`config.mk`:
```
export PLATFORM = asap7
export DESIGN_NAME = rf215_iq_unpack
export DESIGN_NICKNAME = d
export VERILOG_FILES = /design/src/rtl/rf215_pkg.sv /design/src/rtl/rf215_sync_fifo.sv /design/src/rtl/rf215_iq_unpack.sv
export SDC_FILE = /design/constraint.sdc
export NUM_CORES = 1
export LEC_CHECK = 0
export BUFFER_PORTS_ARGS = -buffer_cell BUFx2_ASAP7_75t_R
export CAP_MARGIN = 20
export CORE_ASPECT_RATIO = 2
export CORE_UTILIZATION = 43
export CORNER = TC
export CTS_CLUSTER_SIZE = 14
export DETAILED_ROUTE_END_ITERATION = 12
export RECOVER_POWER = 100
export REMOVE_ABC_BUFFERS = 1
export SYNTH_ARGS = -nofsm -noshare
export SYNTH_HDL_FRONTEND = slang
export SYNTH_SLANG_ARGS = --single-unit
```
`constraint.sdc`:
```
# times in ps, capacitances in fF
create_clock -name rxclk -period 520 [get_ports rxclk]
set_input_delay 104 -clock rxclk [delete_from_list [all_inputs] [get_ports rxclk]]
set_output_delay 104 -clock rxclk [all_outputs]
set_load 3 [all_outputs]
```
`src/rtl/rf215_pkg.sv`:
```
// Shared constants, field positions and the unpacked sample record for the
// RF215 IQ word unpacker.
package rf215_pkg;

  localparam logic [1:0] I_SYNC    = 2'b10;
  localparam logic [1:0] Q_SYNC    = 2'b01;
  localparam int         IQ_DATA_W = 13;
  localparam int         IQ_WORD_W = 32;

  // Bit positions inside the 32-bit receiver word
  localparam int I_SYNC_HI  = 31;
  localparam int I_SYNC_LO  = 30;
  localparam int I_DATA_HI  = 29;
  localparam int I_DATA_LO  = 17;
  localparam int I_CTRL_BIT = 16;
  localparam int Q_SYNC_HI  = 15;
  localparam int Q_SYNC_LO  = 14;
  localparam int Q_DATA_HI  = 13;
  localparam int Q_DATA_LO  = 1;
  localparam int Q_CTRL_BIT = 0;

  typedef struct packed {
    logic [IQ_DATA_W-1:0] i_data;
    logic                 i_ctrl;
    logic [IQ_DATA_W-1:0] q_data;
    logic                 q_ctrl;
  } rf215_iq_t;

  localparam int IQ_ENTRY_W = $bits(rf215_iq_t);

  // True when both sync fields carry their fixed patterns
  function automatic logic frame_ok(input logic [IQ_WORD_W-1:0] w);
    return (w[I_SYNC_HI:I_SYNC_LO] == I_SYNC) && (w[Q_SYNC_HI:Q_SYNC_LO] == Q_SYNC);
  endfunction

  // Strip the sync fields and keep data plus control bits
  function automatic rf215_iq_t unpack_word(input logic [IQ_WORD_W-1:0] w);
    rf215_iq_t r;
    r.i_data = w[I_DATA_HI:I_DATA_LO];
    r.i_ctrl = w[I_CTRL_BIT];
    r.q_data = w[Q_DATA_HI:Q_DATA_LO];
    r.q_ctrl = w[Q_CTRL_BIT];
    return r;
  endfunction

endpackage

```
`src/rtl/rf215_sync_fifo.sv`:
```
// Single-clock first-word-fall-through FIFO. The head entry is visible on
// rdata whenever empty is low; a push into a full FIFO is accepted only when
// a pop happens in the same cycle.
module rf215_sync_fifo #(
  parameter int WIDTH = 28,
  parameter int DEPTH = 16,
  localparam int AW   = $clog2(DEPTH)
) (
  input  logic             clk,
  input  logic             rst_n,
  input  logic             push,
  input  logic             pop,
  input  logic [WIDTH-1:0] wdata,
  output logic [WIDTH-1:0] rdata,
  output logic [AW:0]      level,
  output logic             full,
  output logic             empty
);

  logic [WIDTH-1:0] mem_r [DEPTH];
  logic [AW-1:0]    wr_ptr_r;
  logic [AW-1:0]    rd_ptr_r;
  logic [AW:0]      level_r;
  logic             pop_ok_s;
  logic             push_ok_s;

  assign empty     = (level_r == {(AW+1){1'b0}});
  assign full      = (level_r == (AW+1)'(DEPTH));
  assign pop_ok_s  = pop && !empty;
  assign push_ok_s = push && (!full || pop_ok_s);
  assign rdata     = mem_r[rd_ptr_r];
  assign level     = level_r;

  // Storage write; contents are intentionally not reset
  always_ff @(posedge clk) begin
    if (push_ok_s) begin
      mem_r[wr_ptr_r] <= wdata;
    end
  end

  // Pointers wrap naturally; occupancy tracked by its own counter
  always_ff @(posedge clk) begin
    if (!rst_n) begin
      wr_ptr_r <= {AW{1'b0}};
      rd_ptr_r <= {AW{1'b0}};
      level_r  <= {(AW+1){1'b0}};
    end else begin
      if (push_ok_s) wr_ptr_r <= wr_ptr_r + AW'(1);
      if (pop_ok_s)  rd_ptr_r <= rd_ptr_r + AW'(1);
      case ({push_ok_s, pop_ok_s})
        2'b10:   level_r <= level_r + (AW+1)'(1);
        2'b01:   level_r <= level_r - (AW+1)'(1);
        default: level_r <= level_r;
      endcase
    end
  end

endmodule

```
`src/rtl/rf215_iq_unpack.sv`:
```
// RF215 IQ word unpacker: framing check, field split, sign extension,
// FWFT sample buffering and saturating fault statistics.
module rf215_iq_unpack
  import rf215_pkg::*;
#(
  parameter int DEPTH    = 16,
  parameter int SAMPLE_W = 16,
  parameter int CNT_W    = 16
) (
  input  logic                     rxclk,
  input  logic                     rst_n,
  input  logic [31:0]              iq_word,
  input  logic                     word_valid,
  input  logic                     enable,
  input  logic                     clear_stats,
  output logic [SAMPLE_W-1:0]      i_sample,
  output logic [SAMPLE_W-1:0]      q_sample,
  output logic                     i_ctrl,
  output logic                     q_ctrl,
  output logic                     out_valid,
  input  logic                     out_ready,
  output logic [$clog2(DEPTH):0]   level,
  output logic                     overflow,
  output logic [CNT_W-1:0]         drop_cnt,
  output logic [CNT_W-1:0]         fmt_err_cnt
);

  localparam logic [CNT_W-1:0] CNT_MAX = {CNT_W{1'b1}};

  rf215_iq_t head_s;
  rf215_iq_t wr_entry_s;
  logic      accept_s;
  logic      good_s;
  logic      fmt_err_s;
  logic      pop_s;
  logic      full_s;
  logic      empty_s;
  logic      drop_s;

  assign accept_s   = word_valid && enable;
  assign good_s     = accept_s && frame_ok(iq_word);
  assign fmt_err_s  = accept_s && !frame_ok(iq_word);
  assign pop_s      = out_valid && out_ready;
  assign drop_s     = good_s && full_s && !pop_s;
  assign wr_entry_s = unpack_word(iq_word);
  assign out_valid  = !empty_s;

  rf215_sync_fifo #(
    .WIDTH (IQ_ENTRY_W),
    .DEPTH (DEPTH)
  ) u_fifo (
    .clk   (rxclk),
    .rst_n (rst_n),
    .push  (good_s),
    .pop   (pop_s),
    .wdata (wr_entry_s),
    .rdata (head_s),
    .level (level),
    .full  (full_s),
    .empty (empty_s)
  );

  // Head fields, sign-extended by replicating data bit 12
  always_comb begin
    i_sample = {{(SAMPLE_W-IQ_DATA_W){head_s.i_data[IQ_DATA_W-1]}}, head_s.i_data};
    q_sample = {{(SAMPLE_W-IQ_DATA_W){head_s.q_data[IQ_DATA_W-1]}}, head_s.q_data};
    i_ctrl   = head_s.i_ctrl;
    q_ctrl   = head_s.q_ctrl;
  end

  // Fault statistics; a clear wins over a same-cycle event
  always_ff @(posedge rxclk) begin
    if (!rst_n) begin
      overflow    <= 1'b0;
      drop_cnt    <= {CNT_W{1'b0}};
      fmt_err_cnt <= {CNT_W{1'b0}};
    end else if (clear_stats) begin
      overflow    <= 1'b0;
      drop_cnt    <= {CNT_W{1'b0}};
      fmt_err_cnt <= {CNT_W{1'b0}};
    end else begin
      if (fmt_err_s && (fmt_err_cnt != CNT_MAX)) begin
        fmt_err_cnt <= fmt_err_cnt + CNT_W'(1);
      end
      if (drop_s) begin
        overflow <= 1'b1;
        if (drop_cnt != CNT_MAX) begin
          drop_cnt <= drop_cnt + CNT_W'(1);
        end
      end
    end
  end

endmodule

```
==> impl_metrics.yaml, run 1 <==
cts:
  clk_pin_slew_ps: 13
  root_buffer: "BUFx8"
  cts-buffers-inserted: 41
  htree_levels: 2
  insertion_delay_ps: 95
  cts_buffer_depth: 3
  tritoncts: "built"
  clock_sinks: 498
timing:
  setup_tns_ps: 0
  finalClockSkew_ps: 9.14
  fin_ws_ps: 3.88
  slew-limit-headroom: -0.0769
  max_freq_mhz: 1940
  period_share: 0.993
  maxSlewViolCount: 284
  tightest_slew_ps: 345
  min_period_ps: 516
  finalSetupViolCount: 0
  rsz0062_at_grt: "yes"
  hold_ws_ps: 54.4
  hold_viol_final: 0
cells_and_area:
  num-fill-cells: 3932
  final_area_um2: 362
  layout_common_cells: "NAND2x1 (575), DFFHQNx1 (495), OA21x2 (425)"
  final_common_cell: "NAND2x1"
  final_cells: 2998
  antenna_cells: 0
  nNetsFinal: 2738
  syn_to_final_growth_pct: 5.14
  postLayoutCoreUtil: 0.457
  drive_above_1_share: 0.338
die:
  dieArea_um2: 924
  die_h_um: 42
  io_pins: 111
  core_area_um2: 791
  start_util: 0.435
  row_count: 147
  die_w_um: 22
yosys:
  synthCells: 2726
  synth_top_area_cell: "DFFHQNx1"
  synth.top_cells.by_area: "DFFHQNx1 (42%), NAND2x1 (15%), OA21x2 (13%), OA211x2 (7.1%), AO21x1 (3.9%)"
  synth.top_cell.area_share: 0.422
  synth_area_um2: 344
  yosysSeqAreaShare: 0.422
  synth.avg_cell_area_um2: 0.126
  async_flop_share: 0
  yosysWarnings: 1
  synth-seq-cells: 498
  synthFlopType: "DFFHQNx1"
  ys_types: 30
power_and_ir_drop:
  peakVddDrop_v: 0.00248
  power_mw: 2.93
  powerDensity_nw_per_um2: 8100
  leakagePower_nw: 375
routing:
  wl_per_cell_um: 2.49
  first_pass_iters: 4
  drt-total-wl_um: 7460
  wl_m4_um: 510
  viasPerCell: 7.64
  ant_nets: 0
  wl_m3_um: 3950
  wl_m2_um: 2850
  highest_layer: "M5"
  route.detailed.drc: 0
  vias: 22900
  drt_iter0_drc: 453
place:
  placed_cells: 2943
  place_hpwl_um: 4240
  place_area_um2: 347
  io_buffer_count: 110
  dp_slack_ps: 83.0
  place_congestion: 0.548
setup_path:
  critical_path.startpoint_type: "flop"
  cp_max_fo: 43
  required_ps: 416
  criticalPathCategory: "reg -> out"
  critPathArrivalTime_ps: 412
  cp-end-kind: "output pin"
grt:
  grtUsageTotal: 0.0953
  grt_pass1_vias: 21000
  grt_pass1_wl_um: 11300
  overflow: 0
  grt_max_degree: 70
job:
  drv_cap: 0
worst_hold_path:
  hp-class: "in -> reg"
status:
  status: "finished, violations left"
  violations: "max-slew violations"
-- routing by layer --
metal / up-vias / global-route usage
M5: 0 / 0.0174
M4: 101 / 0.0182
M3: 908 / 0.214
M2: 12900 / 0.209
M7: - / 0
M1: 8941 / -
M6: 0 / 0
-- sequential cells by signal, indices dropped and copies added, names as in the netlist, named ones only --
register and flops:
u_fifo.level 5, drop_cnt 16, overflow 1, fmt_err_cnt 16, u_fifo.rd_ptr_r 4, u_fifo.wr_ptr_r 4
u_fifo.mem_r 448
-- Yosys cell counts (23+ instances only) --
master,number
AND3x1,45
NOR2x1,67
OAI21x1,41
NAND2x1,576
BUFx3,29
DFFHQNx1,498
OA21x2,425
OR3x1,108
OR2x2,33
OA211x2,208
BUFx2,179
AO21x1,154
INVx1,252
BUFx6f,23
-- critical path, cell delays in order (launching register included) --
cell and delay (ps):
DFFHQNx3 74, BUFx6f 25, BUFx16f 23, BUFx16f 34, OA211x2 44, OR3x1 29
AND3x1 19, AO21x1 22, BUFx2 24
-- path summary, 6_finish.rpt --
path / start / endpoint / slack, ps / depth (start not counted)
max: flop / i_ctrl / 4 / 8
min: rst_n / u_fifo.wr_ptr_r[3] / 54 / 3
max reg2reg: u_fifo.wr_ptr_r[3] / u_fifo.mem_r[9][7] / 31 / 5
min reg2reg: drop_cnt[11] / drop_cnt[11] / 58 / 1
-- power breakdown --
group | internal, mW | switching, mW
clock | 0.519 | 0.411
sequential | 1.19 | 0.0284
combinational | 0.388 | 0.390
-- cells by family after synthesis --
kind of cell / synth area share
compound gates: 0.253
xor+xnor: 0.00326
fa+ha+maj: 0.00119
buf+inv: 0.0884
flops: 0.422
simple gates: 0.232
-- what timing repair did --
item | in CTS | in global routing
setup buffers | 0 | 4
hold buffers | 0 | 0
gates cloned | 0 | 2
gates resized for setup | 26 | 26
setup endpoints to repair | 31 | 31
pin swaps | 1 | 3
-- final cells by class --
type                    instances  area [um^2]  share of cell area
clock buffers                  48         12.9              0.0358
inverters                     252         11.3              0.0313
multi-input cells            1741          168               0.466
well taps                     294         8.57              0.0237
flip-flops and latches        498          145               0.402
repair buffers                164         15.0              0.0415
clock inverters                 1        0.102            0.000282
Power figures use the tool's default switching activity.
==> run 2: changes to the inputs <==
--- a/config.mk
+++ b/config.mk
@@ -7,11 +7,14 @@
 export LEC_CHECK = 0
 export BUFFER_PORTS_ARGS = -buffer_cell BUFx2_ASAP7_75t_R
 export CAP_MARGIN = 20
-export CORE_ASPECT_RATIO = 2
+export CELL_PAD_IN_SITES_DETAIL_PLACEMENT = 0
+export CELL_PAD_IN_SITES_GLOBAL_PLACEMENT = 1
+export CORE_ASPECT_RATIO = 0.6
 export CORE_UTILIZATION = 43
 export CORNER = TC
 export CTS_CLUSTER_SIZE = 14
 export DETAILED_ROUTE_END_ITERATION = 12
+export PLACE_DENSITY_LB_ADDON = 0.1
 export RECOVER_POWER = 100
 export REMOVE_ABC_BUFFERS = 1
 export SYNTH_ARGS = -nofsm -noshare
==> run 2 against run 1 <==
  * The flow still finishes with violations (max-slew violations)
  * Routed wire length up 8.7%
  * Register-to-register slack improved by 39 ps
  * Critical path depth did not move
  * Flip-flop and latch count unchanged
  * Utilization grew 0.48 points
  * Critical path type unchanged
  * Largest cell class unchanged
  * Largest power group unchanged
==> impl_metrics.yaml, run 2 (synthesized netlist as in run 1, its figures left out) <==
status:
  status: "finished, violations left"
  violations: "max-slew violations"
grt:
  grtUsageTotal: 0.100
  grt_pass1_wl_um: 11600
  grt_max_degree: 77
  grt_pass1_vias: 20500
  overflow: 0
timing:
  hold_viol_final: 0
  hold_ws_ps: 47.6
  maxSlewViolCount: 161
  rsz0062_at_grt: "yes"
  finalClockSkew_ps: 9.61
  period_share: 0.990
  min_period_ps: 515
  tightest_slew_ps: 343
  setup_tns_ps: 0
  max_freq_mhz: 1940
  finalSetupViolCount: 0
  slew-limit-headroom: -0.0715
power_and_ir_drop:
  peakVddDrop_v: 0.00315
  p_seq_frac: 0.400
  power_switching_mw: 0.872
  pwr-share-clk: 0.325
  swShare: 0.286
  powerDensity_nw_per_um2: 8390
  combPwrFrac: 0.276
  p_int_mw: 2.18
  leakagePower_nw: 386
setup_path:
  critPathArrivalTime_ps: 411
  cp-end-kind: "output pin"
  crit_chain: "BUFx12f -> BUFx6f -> BUFx16f -> OA211x2 -> OR3x1 -> AND3x1 -> AO21x2 -> BUFx6f"
  required_ps: 416
  critical_path.startpoint_type: "flop"
  criticalPathCategory: "reg -> out"
  path_buf_inv: 4
  cp_common_cell: "BUFx6f"
  cpLargestDelayFamily: "buffers and inverters"
  cp_max_fo: 17
  max_stage_delay_ps: 85
  critPathSlowestCell: "DFFHQNx3"
cells_and_area:
  antenna_cells: 0
  layout_common_cells: "NAND2x1 (573), DFFHQNx1 (495), OA21x2 (425)"
  final_common_cell: "NAND2x1"
  final_area_um2: 364
  syn_to_final_growth_pct: 5.77
  nNetsFinal: 2752
  num-fill-cells: 4017
  drive_above_1_share: 0.345
  largest_reg_flops: 448
  postLayoutCoreUtil: 0.462
  seq_area_um2: 145
  reg_top3: "u_fifo.mem_r: 448 flops, drop_cnt: 16 flops, fmt_err_cnt: 16 flops"
  multi_input_area_um2: 169
  largest_register: "u_fifo.mem_r"
cts:
  insertion_delay_ps: 98
  tritoncts: "built"
  clock_sinks: 498
  cts-buffers-inserted: 41
  htree_levels: 2
  root_buffer: "BUFx8"
  clk_pin_slew_ps: 13
  cts_buffer_depth: 3
place:
  place_area_um2: 345
  io_buffer_count: 110
  place_hpwl_um: 4260
  place_congestion: 0.540
die:
  dieArea_um2: 921
  start_util: 0.437
  die_h_um: 23.9
  core_area_um2: 787
  io_pins: 111
  die_w_um: 38.5
  row_count: 80
routing:
  wl_per_cell_um: 2.77
  first_pass_iters: 4
  viasPerCell: 8.11
  drt-total-wl_um: 8100
  wl_m2_um: 3760
  wl_m4_um: 604
  wl_m3_um: 3530
  drt_iter0_drc: 520
  vias: 23800
  ant_nets: 0
  route.detailed.drc: 0
job:
  drv_cap: 0
worst_hold_path:
  hp-class: "in -> reg"
-- run 2: final timing paths --
kind | startpoint | depth (start not counted) | end | slack [ps]
setup / recovery | flop | 8 | i_sample[13] | 5
hold / removal | rst_n | 3 | u_fifo.wr_ptr_r[3] | 48
setup reg to reg | u_fifo.level[3] | 5 | u_fifo.mem_r[8][1] | 70
hold reg to reg | drop_cnt[11] | 1 | drop_cnt[11] | 58
-- run 2: worst reg2reg max path: stages, from the launching register on --
cell and delay (ps):
DFFHQNx1 62, AND4x1 53, AND2x2 52, OR5x1 43, BUFx2 136, OA21x2 83
-- run 2: area by class of cell --
cell class                 instances  area share
inverter                         252      0.0307
timing repair buffer             177      0.0508
clock buffer                      58      0.0389
clock inverter                     2    0.000681
timing repair inverter             1    0.000240
multi-input combinational       1741       0.463
sequential                       498       0.399
tap                              201      0.0161
-- run 2: repair_timing --
item	in CTS	in global routing
endpoints found under the hold margin	0	0
hold buffers	0	0
gates resized for setup	14	48
cloned	2	9
setup endpoints to repair	28	34
pin swaps	29	14
setup buffers	1	7
-- run 2: power groups by stage --
stage | registers [mW] | clock network (mW) | logic [mW]
floorplan | 1.32 | 0 | 0.534
global placement | 1.25 | 0 | 0.749
detailed placement | 1.25 | 0 | 0.749
CTS | 1.22 | 1.00 | 0.773
global route | 1.22 | 1.04 | 0.880
finish | 1.22 | 0.991 | 0.842
-- run 2: per-stage QoR --
stage	worst slack, ps	power (mW)	std cells
floorplan	-1496	1.85	2491
global placement	69.3	2.00	2851
detailed placement	65.2	2.00	2851
CTS	0.0135	3.00	2914
global route	-10.0	3.14	2930
finish	5.43	3.05	2930
-- run 2: metal layers --
metal,global-route usage,vias to the layer above
M7,0,-
M6,0,0
M5,0.0178,2
M4,0.0187,179
M3,0.185,1216
M2,0.268,13400
M1,-,8980
==> run 3: changes to the inputs <==
--- a/config.mk
+++ b/config.mk
@@ -5,7 +5,7 @@
 export SDC_FILE = /design/constraint.sdc
 export NUM_CORES = 1
 export LEC_CHECK = 0
-export BUFFER_PORTS_ARGS = -buffer_cell BUFx2_ASAP7_75t_R
+export BUFFER_PORTS_ARGS = -buffer_cell BUFx3_ASAP7_75t_R
 export CAP_MARGIN = 20
 export CELL_PAD_IN_SITES_DETAIL_PLACEMENT = 0
 export CELL_PAD_IN_SITES_GLOBAL_PLACEMENT = 1
==> run 3 against run 2 <==
  * Hold slack worse by 3.1 ps
  * Critical path type unchanged
  * Clock skew is 0.59 ps lower
  * The run still ends with max-slew violations unresolved
  * Count of clock-buffer cells in the layout is 9 lower
  * First-iteration DRC count is 5.8% lower
==> impl_metrics.yaml, run 3 (synthesized netlist as in run 1, its figures left out) <==
cts:
  cts-buffers-inserted: 41
  clk_pin_slew_ps: 14
  htree_levels: 2
  insertion_delay_ps: 95
  clock_sinks: 498
  cts_buffer_depth: 3
  cts_hold_buf: 0
  root_buffer: "BUFx8"
  tritoncts: "built"
timing:
  finalClockSkew_ps: 9.02
  hold_viol_final: 0
  max_freq_mhz: 1950
  min_period_ps: 514
  slew-limit-headroom: -0.0600
  period_share: 0.988
  finalSetupViolCount: 0
  rsz0062_at_grt: "yes"
  maxSlewViolCount: 119
  tightest_slew_ps: 339
cells_and_area:
  syn_to_final_growth_pct: 5.34
  final_area_um2: 362
  final_cells: 2913
  largest_register: "u_fifo.mem_r"
  layout_common_cells: "NAND2x1 (575), DFFHQNx1 (495), OA21x2 (425)"
  largest_reg_flops: 448
  drive_above_1_share: 0.341
  reg_top3: "u_fifo.mem_r: 448 flops, drop_cnt: 16 flops, fmt_err_cnt: 16 flops"
  nNetsFinal: 2745
  final_common_cell: "NAND2x1"
  antenna_cells: 0
place:
  place_hpwl_um: 4240
  place_congestion: 0.537
  place_area_um2: 346
  placed_cells: 2845
  io_buffer_count: 110
worst_hold_path:
  hp-class: "in -> reg"
  min-delay-start: "rst_n"
  hold_end: "u_fifo.wr_ptr_r[2]"
  hold_path_depth: 2
routing:
  first_pass_iters: 4
  wl_m2_um: 3740
  wl_m3_um: 3480
  drt_iter0_drc: 490
  route.detailed.drc: 0
  viasPerCell: 8.11
  ant_nets: 0
  vias: 23600
  wl_m4_um: 592
  drt-total-wl_um: 8010
  wl_per_cell_um: 2.75
status:
  status: "finished, violations left"
  violations: "max-slew violations"
die:
  die_w_um: 38.5
  die_h_um: 23.9
  io_pins: 111
  start_util: 0.437
  core_area_um2: 787
  dieArea_um2: 921
  row_count: 80
job:
  drv_cap: 0
grt:
  grt_pass1_wl_um: 11500
  grtUsageTotal: 0.0989
  grt_pass1_vias: 20700
  overflow: 0
  grt_max_degree: 102
setup_path:
  reg2reg_to: "u_fifo.mem_r[7][1]"
  required_ps: 416
  r2r-start: "u_fifo.wr_ptr_r[3]"
  cp_max_fo: 51
  cp-end-kind: "output pin"
  critical_path.startpoint_type: "flop"
  rrSetupSlack_ps: 68
  criticalPathCategory: "reg -> out"
  critPathArrivalTime_ps: 410
  r2r_cells: 7
power_and_ir_drop:
  leakagePower_nw: 385
  power_mw: 3.00
  powerDensity_nw_per_um2: 8270
  peakVddDrop_v: 0.00274
==> run 3: cell count changes in the layout (fill, tap and decap cells not counted), sizes merged <==
cell	change
INV	-2
BUF	-15
==> run 3: what timing repair did <==
| action | in CTS | in global routing |
|---|---|---|
| pin swaps | 12 | 47 |
| setup endpoints to repair | 34 | 34 |
| endpoints found under the hold margin | 0 | 0 |
| setup buffers | 5 | 4 |
| gates resized for setup | 10 | 51 |
| gates cloned | 1 | 9 |
==> run 3: power breakdown <==
group	internal (mW)	total [mW]	switching (mW)
registers	1.19	1.22	0.0266
logic	0.428	0.839	0.411
clock network	0.521	0.937	0.416
==> run 3: metal layers <==
| layer | GRT usage | part of all wire | up-vias |
|---|---|---|---|
| M2 | 0.266 | 0.47 | 13300 |
| M6 | 0 | 0 | 2 |
| M3 | 0.182 | 0.43 | 1167 |
| M4 | 0.0186 | 0.074 | 177 |
| M1 | - | - | 8956 |
| M5 | 0.0175 | 0.024 | 2 |
| M7 | 0 | 0 | - |
==> run 3: how the worst max path moves through the flow <==
stage	start	to	slack, ps	cells past startpoint
after detailed placement	flop	i_sample[14]	67	7
final	flop	i_sample[14]	6	7
after floorplan	flop	i_sample[12]	-1496	5
after global placement	flop	i_sample[13]	72	7
after CTS	flop	i_sample[1]	-7	6
after global routing	flop	i_sample[14]	-11	7
==> run 3: final cells by class <==
cell class	count	area, um^2
Fill cell	3917	425
Tap cell	201	5.86
Timing Repair Buffer	171	18.5
Multi-Input combinational cell	1741	168
Clock inverter	1	0.102
Inverter	252	11.1
Clock buffer	49	13.0
Sequential cell	498	145
==> run 3: stage by stage <==
step / util / setup TNS, ps / hold slack [ps] / setup slack (ps)
after floorplan: - / -50079 / 54.8 / -1496
after global placement: 0.439 / 0 / 58.5 / 72.0
after detailed placement: 0.439 / 0 / 60.4 / 67.2
after CTS: 0.457 / -41.2 / 38.6 / -6.59
after global routing: 0.460 / -56.0 / 37.9 / -10.6
final: 0.460 / 0 / 44.5 / 5.98
==> run 3: critical path, stage by stage (launching register included) <==
cell	delay (ps)
DFFHQNx3	76
BUFx12f	28
BUFx16f	28
OA211x2	48
OR3x1	30
AND3x1	18
AO21x2	30
BUFx3	24
